File: src/rtl/pixel_clock_divider.sv
// Runtime-programmable integer clock divider producing clk_out and a tick enable.
// Optional lock indicator enabled by defining PIXEL_CLOCK_DIVIDER_LOCKED_EN.
module pixel_clock_divider #(
    parameter int DIV_W        = 8,
    parameter int DEFAULT_DIV  = 2
`ifdef PIXEL_CLOCK_DIVIDER_LOCKED_EN
   ,parameter int LOCK_PERIODS = 4
`endif
) (
    input  logic             clk50M,
    input  logic             reset,
    input  logic             en,
    input  logic [DIV_W-1:0] div_sel,
    input  logic             div_load,
    output logic             clk_out,
    output logic             tick,
    output logic [DIV_W-1:0] div_active,
    output logic             pending
`ifdef PIXEL_CLOCK_DIVIDER_LOCKED_EN
   ,output logic             locked
`endif
);

    localparam logic [DIV_W-1:0] ONE     = DIV_W'(1);
    localparam logic [DIV_W-1:0] DEF     = DIV_W'(DEFAULT_DIV);
    localparam logic [DIV_W-1:0] CNT_RST = (DEF <= ONE) ? '0 : DEF - ONE;

    typedef enum logic {RUN, PEND} state_e;

    state_e           state_q, state_d;
    logic [DIV_W-1:0] cnt_q, cnt_d;
    logic [DIV_W-1:0] act_q, act_d;
    logic [DIV_W-1:0] pval_q, pval_d;
    logic [DIV_W-1:0] n_cur, high_len;
    logic             clk_q, clk_d;
    logic             tick_q, tick_d;
    logic             wrap, apply;

    // Ratios 0 and 1 both collapse to a divide-by-one
    function automatic logic [DIV_W-1:0] eff_n(input logic [DIV_W-1:0] v);
        return (v <= ONE) ? ONE : v;
    endfunction

    always_comb begin
        n_cur    = eff_n(act_q);
        high_len = n_cur - (n_cur >> 1);
        wrap     = en && (cnt_q == n_cur - ONE);
        apply    = wrap && ((state_q == PEND) || div_load);
        state_d  = state_q;
        act_d    = act_q;
        pval_d   = pval_q;
        cnt_d    = cnt_q;
        clk_d    = clk_q;
        tick_d   = 1'b0;
        if (apply) begin
            act_d   = div_load ? div_sel : pval_q;
            state_d = RUN;
        end else if (div_load) begin
            pval_d  = div_sel;
            state_d = PEND;
        end
        // A new ratio always starts at cnt 0, so the old ratio is safe for the compare
        if (en) begin
            cnt_d  = wrap ? '0 : cnt_q + ONE;
            clk_d  = cnt_d < high_len;
            tick_d = cnt_d == '0;
        end
    end

    always_ff @(posedge clk50M) begin
        if (!reset) begin
            state_q <= RUN;
            cnt_q   <= CNT_RST;
            act_q   <= DEF;
            pval_q  <= DEF;
            clk_q   <= 1'b0;
            tick_q  <= 1'b0;
        end else begin
            state_q <= state_d;
            cnt_q   <= cnt_d;
            act_q   <= act_d;
            pval_q  <= pval_d;
            clk_q   <= clk_d;
            tick_q  <= tick_d;
        end
    end

    assign clk_out    = clk_q;
    assign tick       = tick_q;
    assign div_active = act_q;
    assign pending    = (state_q == PEND);

`ifdef PIXEL_CLOCK_DIVIDER_LOCKED_EN
    localparam int LW = (LOCK_PERIODS < 1) ? 1 : $clog2(LOCK_PERIODS + 1);
    localparam logic [LW-1:0] LP = LW'(LOCK_PERIODS);

    logic [LW-1:0] pc_q, pc_d;
    logic          lk_q, lk_d;

    always_comb begin
        pc_d = pc_q;
        lk_d = lk_q;
        if (apply) begin
            pc_d = '0;
            lk_d = 1'b0;
        end else if (wrap) begin
            if (pc_q != LP) pc_d = pc_q + LW'(1);
            lk_d = (pc_d == LP);
        end
    end

    always_ff @(posedge clk50M) begin
        if (!reset) begin
            pc_q <= '0;
            lk_q <= 1'b0;
        end else begin
            pc_q <= pc_d;
            lk_q <= lk_d;
        end
    end

    assign locked = lk_q;
`endif

endmodule
File: config.mk
export PLATFORM = asap7
export DESIGN_NAME = pixel_clock_divider
export DESIGN_NICKNAME = d
export VERILOG_FILES = /design/src/rtl/pixel_clock_divider.sv
export SDC_FILE = /design/constraint.sdc
export NUM_CORES = 1
export LEC_CHECK = 0
export BUFFER_PORTS_ARGS = -buffer_cell BUFx2_ASAP7_75t_R
export CAP_MARGIN = 20
export CORE_MARGIN = 1
export CORE_UTILIZATION = 40
export CORNER = BC
export DETAILED_ROUTE_END_ITERATION = 8
export PLACE_DENSITY = 0.66
export SYNTH_ARGS = -nofsm -noshare
export SYNTH_HDL_FRONTEND = slang
export SYNTH_SLANG_ARGS = --single-unit
File: constraint.sdc
# times in ps, capacitances in fF
create_clock -name clk50M -period 500 [get_ports clk50M]
set_clock_uncertainty 5 [all_clocks]
set_input_delay 100 -clock clk50M [delete_from_list [all_inputs] [get_ports clk50M]]
set_output_delay 100 -clock clk50M [all_outputs]
set_load 1 [all_outputs]
Word-level counts from Yosys, hierarchy flattened. Cells that the tools add are included.

Register bits after elaboration: 27. Bits of input ports: 12. Output and inout port bits: 11. Logic and storage cells: 22.

Add/subtract/negate cells: 3. $lt $le $gt $ge: 2. Equal/unequal tests: 1. Multiplexer cells: 3. Bitwise gates (word level): 1. Reductions and logical operators: 6.

Operator list (count): 8-bit 2-to-1 mux (3); 8-bit by 1-bit adder with 8-bit output, second input constant (1); 8-bit equality test (1); 8-bit by 1-bit less-or-equal comparator with 1-bit output, second input constant (1); 8-bit logical NOT (1); 8-bit less-than comparator (1); 8-bit by 1-bit subtractor with 8-bit output, second input constant (1); 8-bit by 7-bit subtractor with 8-bit output (1); 1-bit logical AND (2); 2-bit AND reduction (1); 2-bit OR reduction (1); 1-bit logical OR (1); 1-bit NOT (1).

Depth between registers and ports, before layout. Gate-level depths: netlist (run 1).

Depth after elaboration: 7. Gate-level depth with buffers: 11. Gate-level depth less buffers: 9.

Worst setup path after synthesis (run 1). OpenSTA, ideal clock, no wires.

Kind: register -> register. From: reg act_q[3], in the netlist div_active[3]. To: reg act_q[5], in the netlist div_active[5]. Setup time: 10.1 ps. Data arrival time: 257.6 ps. Data required time: 484.9 ps. Slack: 227.3 ps. Cell stages (with the launch flop): 12. Buffers on the path: 3. Clock period less this slack: 272.7 ps. Cells stage by stage: DFFHQNx1 BUFx2 AND4x1 AND4x1 XNOR2x2 OA211x2 NAND2x2 AO21x1 BUFx3 BUFx6f NAND2x1 OA211x2.

Cells in the longest elaborated chain, start to end: 6.

RTL lines: from (decl) (RTL line 32) `logic [DIV_W-1:0] act_q, act_d;`; from (signal assigned) (RTL line 81) `act_q <= act_d;`; 8-bit by 1-bit less-or-equal comparator with 1-bit output (RTL line 41) `return (v <= ONE) ? ONE : v;`; 8-bit 2-to-1 mux (*) (RTL line 41); 8-bit by 1-bit subtractor with 8-bit output (*) (RTL line 47) `wrap = en && (cnt_q == n_cur - ONE);`; 8-bit equality test (*) (RTL line 47); 1-bit logical AND (*) (RTL line 47); 1-bit logical AND (*) (RTL line 48) `apply = wrap && ((state_q == PEND) || div_load);`.

Every way passes the cells marked *; elsewhere a longest branch is shown, timed or not. A chain may end at the register's enable or synchronous reset.

Final worst setup path (run 1).
From: reg act_q[2], in the netlist div_active[2]. To: reg act_q[1], in the netlist div_active[1].

Same word-level chain as after synthesis.

==> run summary, run 1 <==
status - completed
setup bufs post-CTS - 0
largest net degree at the start of global routing - 27
Cell Area, Synth - 31.30 um2
crit path setup slack, layout - 167.2 ps
placed inst area - 32.73 um2
max incr delay on CP - 73 ps
ANT cells - 0
via count - 2,187
post-layout instance area - 33.07 um2
vias per cell - 6.709
fraction of layout cells with a size suffix above 1 - 36.26%
Critical Path Sink Type - register
Die ar. - 117.6 um2
Post-Syn Area per Cell - 0.1213 um2
crit-path max FO - 16
crit path DAT - 360 ps
post-CTS sizing - 0
Routed WL - 524 um
GR Overflow Total - 0
Total GRT Usage - 5.537%
slowest cell on the critical path - DFFHQNx1
initial DRC count - 80
DRC viols - 0
number of global-route vias before repair - 1,998
worst vdd ir - 2441 uV
Total Neg Setup Slack - 0 ps
sequential fraction of the synthesis area - 25.15%
Netlist cell types - 32
Buffers on Ports - 22
WS Path Type - register to register
Final Power - 0.0003333 W
Rel. slew slack - 70.34%
post-place setup slack - 173.6 ps
Clock Tree Buf Depth - 2
FF/Latch Area - 7.873 um2
Final Hold Fails - 0
routability cong. - 0.5766
synthesis-to-layout area growth - 5.637%
leakage power - 20.82 nW
Sink Count - 27
CP startpoint kind - register
CP bufs+invs - 0
CTS buffer count - 3
clock slew at reported path FFs - 40 ps
HP Class - register to register
CTS tree - done
Multi-input gate area - 20.34 um2
die width - 10.85 um
Setup violations, final - 0
# rows - 32
Worst-Margin Slew - 94.91 ps
PwrDens - 10,080 mW/mm2
fill cell count - 414
unrepaired setup endpoints after global routing - no
final worst path period share - 66.57%
worst path cell trace - AND4x1 -> AND4x1 -> XNOR2x2 -> OA211x2 -> NAND2x2 -> AO21x1 -> AOI211x1 -> AO21x1 -> NAND2x1
Die Y - 10.85 um
fin crit period - 332.8 ps
drt first pass iters - 2
post-route ant nets - 0
first-pass GRT wire length - 898 um
# IOs - 23
CP top delay family - compound AO/OA/AOI/OAI gates
required time worst endpoint - 527 ps
CTS root buffer - BUFx2
fin. max-slew vios - 0
initial core utilization - 41.16%
DP HPWL - 397.1 um
CTS hold repair buffers - 0
clock latency on the worst-skew pair - 41 ps
Cells after Synth - 258
Syn. warnings - 1
H-tree Lvls - 1
FF+latch count, synth - 27
final layout net count - 275
Core ar. - 76.05 um2
routed len/inst - 1.607 um
fmax - 3005 MHz
MaxCap Viol Count - 0
syn_nets - 270
[sequential cells by signal (all words and copies together), names as in the netlist]
register,flops
tick,1
cnt_q,8
pval_q,8
clk_out,1
div_active,8
pending,1
[cells by family after synthesis]
group,after synthesis,share of synthesized area [%]
buffers and inverters,46,9.874
xor gates and xnor gates,23,11.83
DFF,27,25.15
AOI/OAI and AO/OA,73,26.55
and+or+nand+nor,89,26.60
[path summary, 6_finish.rpt]
check,start,end,slack (ps),depth (start not counted)
worst min-delay path,clk_out$_SDFFE_PN0P_,clk_out$_SDFFE_PN0P_,45,2
worst min register to register,clk_out$_SDFFE_PN0P_,clk_out$_SDFFE_PN0P_,45,2
worst max register to register,div_active[2]$_SDFFE_PN0P_,div_active[1]$_SDFFE_PN1P_,167,9
worst max-delay path,div_active[2]$_SDFFE_PN0P_,div_active[1]$_SDFFE_PN1P_,167,9
[routing by layer]
layer | share of wire, % | wire [um] | track usage, % | vias to the layer above
M3 | 48 | 251 | 10.65 | 97
M1 | - | - | - | 898
M5 | 1.7 | 9 | 0.9028 | 0
M4 | 7.6 | 40 | 1.772 | 18
M2 | 42 | 222 | 13.57 | 1174
M6 | 0 | 0 | 0 | 0
M7 | 0 | 0 | 0 | -
[synthesized netlist by cell type]
master / instances / area, um2
OR5x1: 1 / 0.1166
DFFHQNx1: 27 / 7.873
AO31x2: 1 / 0.2333
AOI221x1: 1 / 0.2041
AOI211x1: 2 / 0.3499
OR3x1: 9 / 0.7873
INVx1: 24 / 1.050
AOI21x1: 2 / 0.2333
NOR2x1: 18 / 1.575
AOI22x1: 2 / 0.2916
NAND2x2: 1 / 0.1458
OA21x2: 9 / 0.9185
OA31x2: 3 / 0.6561
OAI21x1: 3 / 0.3499
NOR3x1: 2 / 0.3208
OR2x2: 4 / 0.3499
XNOR2x1: 1 / 0.1750
XNOR2x2: 15 / 2.406
OR4x1: 5 / 0.5103
XOR2x2: 7 / 1.123
AND4x2: 2 / 0.2333
AND3x1: 10 / 0.8748
OA211x2: 22 / 2.566
BUFx3: 5 / 0.4374
AND4x1: 4 / 0.4082
BUFx2: 12 / 0.8748
AO21x1: 27 / 2.362
AND2x2: 5 / 0.4374
OAI22x1: 1 / 0.1458
NAND2x1: 24 / 2.100
BUFx6f: 5 / 0.7290
AND5x1: 4 / 0.4666
[power breakdown]
part	switching (W)	internal [W]
sequential	0.0000235	0.000102
clock	0.0000292	0.0000105
combinational	0.0000765	0.0000920
total	0.000129	0.000204
[worst reg2reg max path, stage by stage (launching register included)]
cell	delay [ps]
DFFHQNx1	73
AND4x1	35
AND4x1	25
XNOR2x2	26
OA211x2	33
NAND2x2	26
AO21x1	54
AOI211x1	19
AO21x1	20
NAND2x1	8
[area by class of cell]
| cell class | instances | area share (%) |
|---|---|---|
| flip-flops and latches | 27 | 23.81 |
| inverters | 24 | 3.175 |
| clock inverters | 1 | 0.3527 |
| repair buffers | 22 | 4.850 |
| multi-input cells | 185 | 61.51 |
| well taps | 64 | 5.644 |
| clock buffers | 3 | 0.6614 |
[metrics by stage]
stage | hold WS, ps | utilization, % | cells
6_report | 44.71 | 43.48 | 326
5_1_grt | 49.33 | 43.48 | 326
4_1_cts | 45.35 | 43.48 | 326
3_5_place_dp | 43.32 | 43.04 | 322
3_3_place_gp | 42.52 | 43.04 | 322
2_1_floorplan | 40.91 | - | 258
[cells in the final DEF (no fill, tap or decap), drive strengths merged, types with 4 or more instances in the layout]
cell,n
BUF,25
OR2,4
XNOR2,16
AND4,6
XOR2,7
OR3,9
INV,25
DFFHQN,27
OR4,5
AND5,4
NOR2,18
OA211,22
AND3,10
OA21,9
AO21,27
NAND2,25
AND2,5
Power figures use the tool's default switching activity.
==> run 2: changes to the inputs <==
--- a/config.mk
+++ b/config.mk
@@ -5,13 +5,14 @@
 export SDC_FILE = /design/constraint.sdc
 export NUM_CORES = 1
 export LEC_CHECK = 0
+export ABC_AREA = 1
 export BUFFER_PORTS_ARGS = -buffer_cell BUFx2_ASAP7_75t_R
 export CAP_MARGIN = 20
 export CORE_MARGIN = 1
 export CORE_UTILIZATION = 40
 export CORNER = BC
 export DETAILED_ROUTE_END_ITERATION = 8
-export PLACE_DENSITY = 0.66
+export PLACE_DENSITY = 0.68
 export SYNTH_ARGS = -nofsm -noshare
 export SYNTH_HDL_FRONTEND = slang
 export SYNTH_SLANG_ARGS = --single-unit
==> constraint.sdc (replaced) <==
# times in ps, capacitances in fF
create_clock -name clk50M -period 294 [get_ports clk50M]
set_clock_uncertainty 5 [all_clocks]
set_input_delay 58.8 -clock clk50M [delete_from_list [all_inputs] [get_ports clk50M]]
set_output_delay 58.8 -clock clk50M [all_outputs]
set_load 1 [all_outputs]
==> run 2 against run 1 <==
Hold slack got worse by 11 ps. Total power rose by 86%. Clock-buffer cell count unchanged. First-iteration DRC count decreased by 85%. Clock power up 68%. Critical path type unchanged.
==> run summary, run 2 <==
fmax - 3472 MHz
crit path setup slack, layout - 5.989 ps
die width - 11.37 um
Total GRT Usage - 6.018%
Core ar. - 85.76 um2
Die ar. - 129.3 um2
Sw Pwr - 0.0002661 W
# IOs - 23
Setup violations, final - 0
R2R Path Start - div_active[3]$_SDFFE_PN0P_
crit path DAT - 311 ps
clock slew at reported path FFs - 39 ps
CTS tree - done
Sink Count - 27
fin. max-slew vios - 0
fraction of layout cells with a size suffix above 1 - 39.94%
Worst-Margin Slew - 99.28 ps
initial DRC count - 12
Routed WL - 594 um
CP bufs+invs - 2
H-tree Lvls - 1
post-route insts no fill - 391
FF+latch count, synth - 27
post-place setup slack - -1.042 ps
most frequent cells in the layout - INVx1 (32), NAND2x1 (29), AOI21x1 (29)
M2 Wirelength - 241 um
commonest non-fill, non-tap cell in the layout - INVx1
final layout net count - 336
CTS buffer count - 3
via count - 2,297
Top FF cell, synth - DFFHQNx1
leakage power - 27.30 nW
CP Launch Point - div_active[3]$_SDFFE_PN0P_
MaxCap Viol Count - 0
worst vdd ir - 3578 uV
Comb pwr share - 60.5%
Critical Path Sink Type - register
fin crit period - 288.0 ps
DRC viols - 0
max incr delay on CP - 60 ps
count leader, synth - INVx1
Clock Tree Buf Depth - 2
Net Sw Frac - 42.97%
FF/Latch Area - 7.917 um2
synth top area cells - DFFHQNx1 (22%), XOR2x2 (12%), AOI21x1 (9.6%)
syn_nets - 298
routability cong. - 0.5683
crit-path max FO - 4
routed wl M3 - 302 um
HP Class - input pin to register
Final Hold Fails - 0
post-route ant nets - 0
CP top delay family - simple AND/OR/NAND/NOR gates
Synth top cells by count - INVx1 (33), AOI21x1 (29), NAND2x1 (29)
first-pass GRT wire length - 995 um
initial core utilization - 40.97%
slowest cell on the critical path - DFFHQNx2
part of the power in the clock network - 10.8%
PwrDens - 15,460 mW/mm2
WS Path Type - register to register
worst path cell trace - NAND2x2 -> NOR2x1 -> AOI21x1 -> BUFx3 -> AOI21x1 -> XOR2x2 -> NAND2x1 -> NOR2x1 -> NAND3x2 -> BUFx3 -> NAND3x1 -> OAI21x1 -> AOI21x1 -> OAI21x1 -> AOI21x1
Cells after Synth - 286
largest net degree at the start of global routing - 19
unrepaired setup endpoints after global routing - yes
CTS root buffer - BUFx2
P_int - 0.0003532 W
Buffers on Ports - 22
status - completed
fin util - 46.70%
vias per cell - 5.875
leading area contributor after synthesis - DFFHQNx1
# rows - 34
Total Neg Setup Slack - 0 ps
number of global-route vias before repair - 2,199
sequential fraction of the synthesis area - 22.41%
Die Y - 11.37 um
post-synth top area share - 22.41%
routed len/inst - 1.519 um
Multi-input gate area - 23.58 um2
CP startpoint kind - register
synthesis-to-layout area growth - 13.98%
DP HPWL - 497.8 um
clock latency on the worst-skew pair - 40 ps
Post-Syn Area per Cell - 0.1229 um2
Crit path top cell by count - AOI21x1
Syn. warnings - 1
required time worst endpoint - 317 ps
start point of the worst hold path - reset
Routed M4 length - 40 um
final worst path period share - 97.96%
sequential share of power - 28.7%
Async SR Flop Fraction - 0%
Hold Slack - 33.30 ps
GR Overflow Total - 0
Cell Area, Synth - 35.14 um2
Rel. slew slack - 68.98%
fill cell count - 466
Netlist cell types - 30
placed instance count - 378
ANT cells - 0
drt first pass iters - 2
run 2: cell count changes in the layout (fill, tap and decap cells not counted), moves of 9 or more:
cell / previous run / this run
XNOR2x2: 15 / 2
XOR2x2: 7 / 26
BUFx3: 0 / 23
OA211x2: 22 / 1
OAI21x1: 3 / 15
AOI21x1: 2 / 29
OR3x1: 9 / 0
run 2: power by group through the flow:
stage | registers (W) | clock network, W | logic [W]
after floorplan | 0.000176 | 0 | 0.000326
after global placement | 0.000182 | 0 | 0.000359
after detailed placement | 0.000183 | 0 | 0.000361
after CTS | 0.000178 | 0.0000684 | 0.000364
after global routing | 0.000179 | 0.0000722 | 0.000393
final | 0.000178 | 0.0000668 | 0.000375
run 2: worst reg2reg max path: cells and delay by family, from the launching register on:
family | cells | stage delay [ps]
simple gates | 6 | 78
compound gates | 6 | 69
flops | 1 | 60
buf+inv | 2 | 37
xor+xnor | 1 | 28
run 2: per-stage QoR:
| stage | total power, W | instance area (um2) |
|---|---|---|
| 4_1_cts | 0.0006105 | 39.29 |
| 2_1_floorplan | 0.0005020 | 35.14 |
| 5_1_grt | 0.0006440 | 40.05 |
| 3_3_place_gp | 0.0005415 | 38.75 |
| 3_5_place_dp | 0.0005441 | 38.75 |
| 6_report | 0.0006193 | 40.05 |
run 2: layout make-up:
| class | count | share of cell area [%] |
|---|---|---|
| well taps | 68 | 4.951 |
| repair buffers | 50 | 10.85 |
| multi-input cells | 203 | 58.86 |
| inverters | 39 | 4.732 |
| clock buffers | 3 | 0.5460 |
| flip-flops and latches | 27 | 19.77 |
| clock inverters | 1 | 0.2912 |
run 2: kinds of logic after synthesis:
group,after synthesis,synth area share (%)
XOR/XNOR,32,14.77
flip-flops,27,22.41
AO/OA/AOI/OAI,90,27.47
AND/OR/NAND/NOR,81,24.69
buffers and inverters,56,10.66
run 2: worst paths after layout:
kind / endpoint / slack, ps / depth (start not counted)
worst min-delay path: pending$_SDFFE_PP0P_ / 33 / 2
worst max register to register: clk_out$_SDFFE_PN0P_ / 6 / 15
worst max-delay path: clk_out$_SDFFE_PN0P_ / 6 / 15
worst min register to register: pval_q[2]$_SDFFE_PN0N_ / 42 / 2
run 2: routing by layer:
layer / part of all wire (%) / track usage [%]
M2: 41 / 13.72
M3: 51 / 12.42
M4: 6.7 / 2.172
M5: 1.5 / 0.7616
M6: 0 / 0
M7: 0 / 0
run 2: repair_timing:
item,CTS,global route
hold buffers,0,0
pin swaps,2,7
endpoints found under the setup margin,1,12
setup buffers,2,7
resized for setup,2,3
==> run 3: changes to the inputs <==
--- a/config.mk
+++ b/config.mk
@@ -13,6 +13,7 @@
 export CORNER = BC
 export DETAILED_ROUTE_END_ITERATION = 8
 export PLACE_DENSITY = 0.68
+export SETUP_SLACK_MARGIN = 10.0
 export SYNTH_ARGS = -nofsm -noshare
 export SYNTH_HDL_FRONTEND = slang
 export SYNTH_SLANG_ARGS = --single-unit
==> run 3 against run 2 <==
Global-route usage up 0.29 points. Non-clock buffer count up 8. Maximum frequency down 0.22%. Via count up 5.2%. Die area unchanged. Clock-buffer cell count unchanged. Combinational power up 3%. Critical path type unchanged. Clock power up 3%.
==> run summary, run 3 (synthesis results as in run 2) <==
status - completed
Total GRT Usage - 6.313%
DP HPWL - 521.3 um
PwrDens - 15,550 mW/mm2
Final Hold Fails - 0
vias per cell - 6.055
synthesis-to-layout area growth - 15.81%
crit path DAT - 313 ps
HP Class - input pin to register
Clock Tree Buf Depth - 2
worst vdd ir - 3745 uV
Core ar. - 85.76 um2
CTS buffer count - 3
CP startpoint kind - register
fin crit period - 288.6 ps
ANT cells - 0
final worst path period share - 98.17%
initial DRC count - 36
WS Path Type - register to register
clock slew at reported path FFs - 42 ps
Worst-Margin Slew - 101.1 ps
Die Y - 11.37 um
routability cong. - 0.5638
largest net degree at the start of global routing - 19
leakage power - 28.02 nW
via count - 2,416
most frequent cells in the layout - INVx1 (32), BUFx3 (31), NAND2x1 (29), AOI21x1 (29), XOR2x2 (26)
number of global-route vias before repair - 2,322
Routed WL - 631 um
Sink Count - 27
fin. max-slew vios - 0
Total Neg Setup Slack - 0 ps
M2 Use GR - 13.63%
first-pass GRT wire length - 1.037 mm
clock latency on the worst-skew pair - 42 ps
Setup violations, final - 0
CTS hold repair buffers - 0
CTS root buffer - BUFx2
unrepaired setup endpoints after global routing - yes
GRT M4 Usage - 1.980%
Critical Path Sink Type - register
post-route ant nets - 0
Die ar. - 129.3 um2
GRT Max-Usage Layer - M3
Rel. slew slack - 68.40%
commonest non-fill, non-tap cell in the layout - INVx1
crit-path max FO - 5
Multi-input gate area - 23.52 um2
post-place setup slack - -0.7703 ps
drt first pass iters - 2
routed len/inst - 1.581 um
H-tree Lvls - 1
fill cell count - 452
fraction of layout cells with a size suffix above 1 - 41.09%
die width - 11.37 um
final layout net count - 344
fmax - 3465 MHz
crit path setup slack, layout - 5.368 ps
GR Overflow Total - 0
# rows - 34
required time worst endpoint - 318 ps
CTS tree - done
DRC viols - 0
initial core utilization - 40.97%
# IOs - 23
MaxCap Viol Count - 0
Buffers on Ports - 22
FF/Latch Area - 7.917 um2
GR Util M3 - 13.91%
==> run 3: cell count changes in the layout (fill, tap and decap cells not counted), sizes merged <==
| cell | delta |
|---|---|
| BUF | +8 |
==> run 3: final cells by class <==
type	count	share of cell area, %
multi-input cells	203	57.79
inverters	39	4.658
well taps	68	4.873
flip-flops and latches	27	19.46
clock buffers	3	0.5374
clock inverters	1	0.2866
repair buffers	58	12.40
==> run 3: timing repair <==
| item | CTS | global route |
|---|---|---|
| pin swaps | 14 | 7 |
| setup buffers | 10 | 5 |
| setup endpoints to repair | 11 | 12 |
| gates cloned | 0 | 1 |
| resized for setup | 4 | 2 |
==> run 3: final timing paths <==
kind / slack, ps / depth (start not counted) / end / startpoint
setup / recovery: 5 / 14 / clk_out$_SDFFE_PN0P_ / div_active[3]$_SDFFE_PN0P_
hold / removal: 33 / 4 / pval_q[4]$_SDFFE_PN0N_ / div_sel[4]
setup reg to reg: 5 / 14 / clk_out$_SDFFE_PN0P_ / div_active[3]$_SDFFE_PN0P_
hold reg to reg: 42 / 2 / pval_q[0]$_SDFFE_PN0N_ / pval_q[0]$_SDFFE_PN0N_
==> run 3: report_power, final <==
group           total, W  internal [W]  switching, W
logic           0.000386      0.000180      0.000206
clock network  0.0000685     0.0000179     0.0000506
registers       0.000178      0.000164     0.0000143
==> run 3: worst max-delay path, stage by stage (launching register included) <==
cell and delay, ps:
DFFHQNx2 59, BUFx3 19, BUFx3 17, INVx1 13, AND3x1 20, AO21x1 15
NAND2x1 9, AO21x1 18, NAND2x1 9, XOR2x2 29, XOR2x1 17, NOR2x1 14
NAND2x1 13, OAI21x1 9, AOI21x1 9
==> run 3: metal layers <==
layer	wire, um	vias to the layer above
M1	-	998
M2	249	1311
M3	332	97
M4	41	10
M5	8	0
M6	0	0
M7	0	-
==> run 3: stage by stage <==
| step | cell area (um2) | cells | hold slack, ps | utilization [%] | total power, W |
|---|---|---|---|---|---|
| 2_1_floorplan | 35.14 | 286 | 38.35 | - | 0.0005023 |
| 3_3_place_gp | 38.84 | 379 | 39.17 | 45.29 | 0.0005460 |
| 3_5_place_dp | 38.84 | 379 | 40.04 | 45.29 | 0.0005484 |
| 4_1_cts | 40.11 | 393 | 34.23 | 46.77 | 0.0006263 |
| 5_1_grt | 40.69 | 399 | 32.79 | 47.45 | 0.0006544 |
| 6_report | 40.69 | 399 | 33.33 | 47.45 | 0.0006328 |
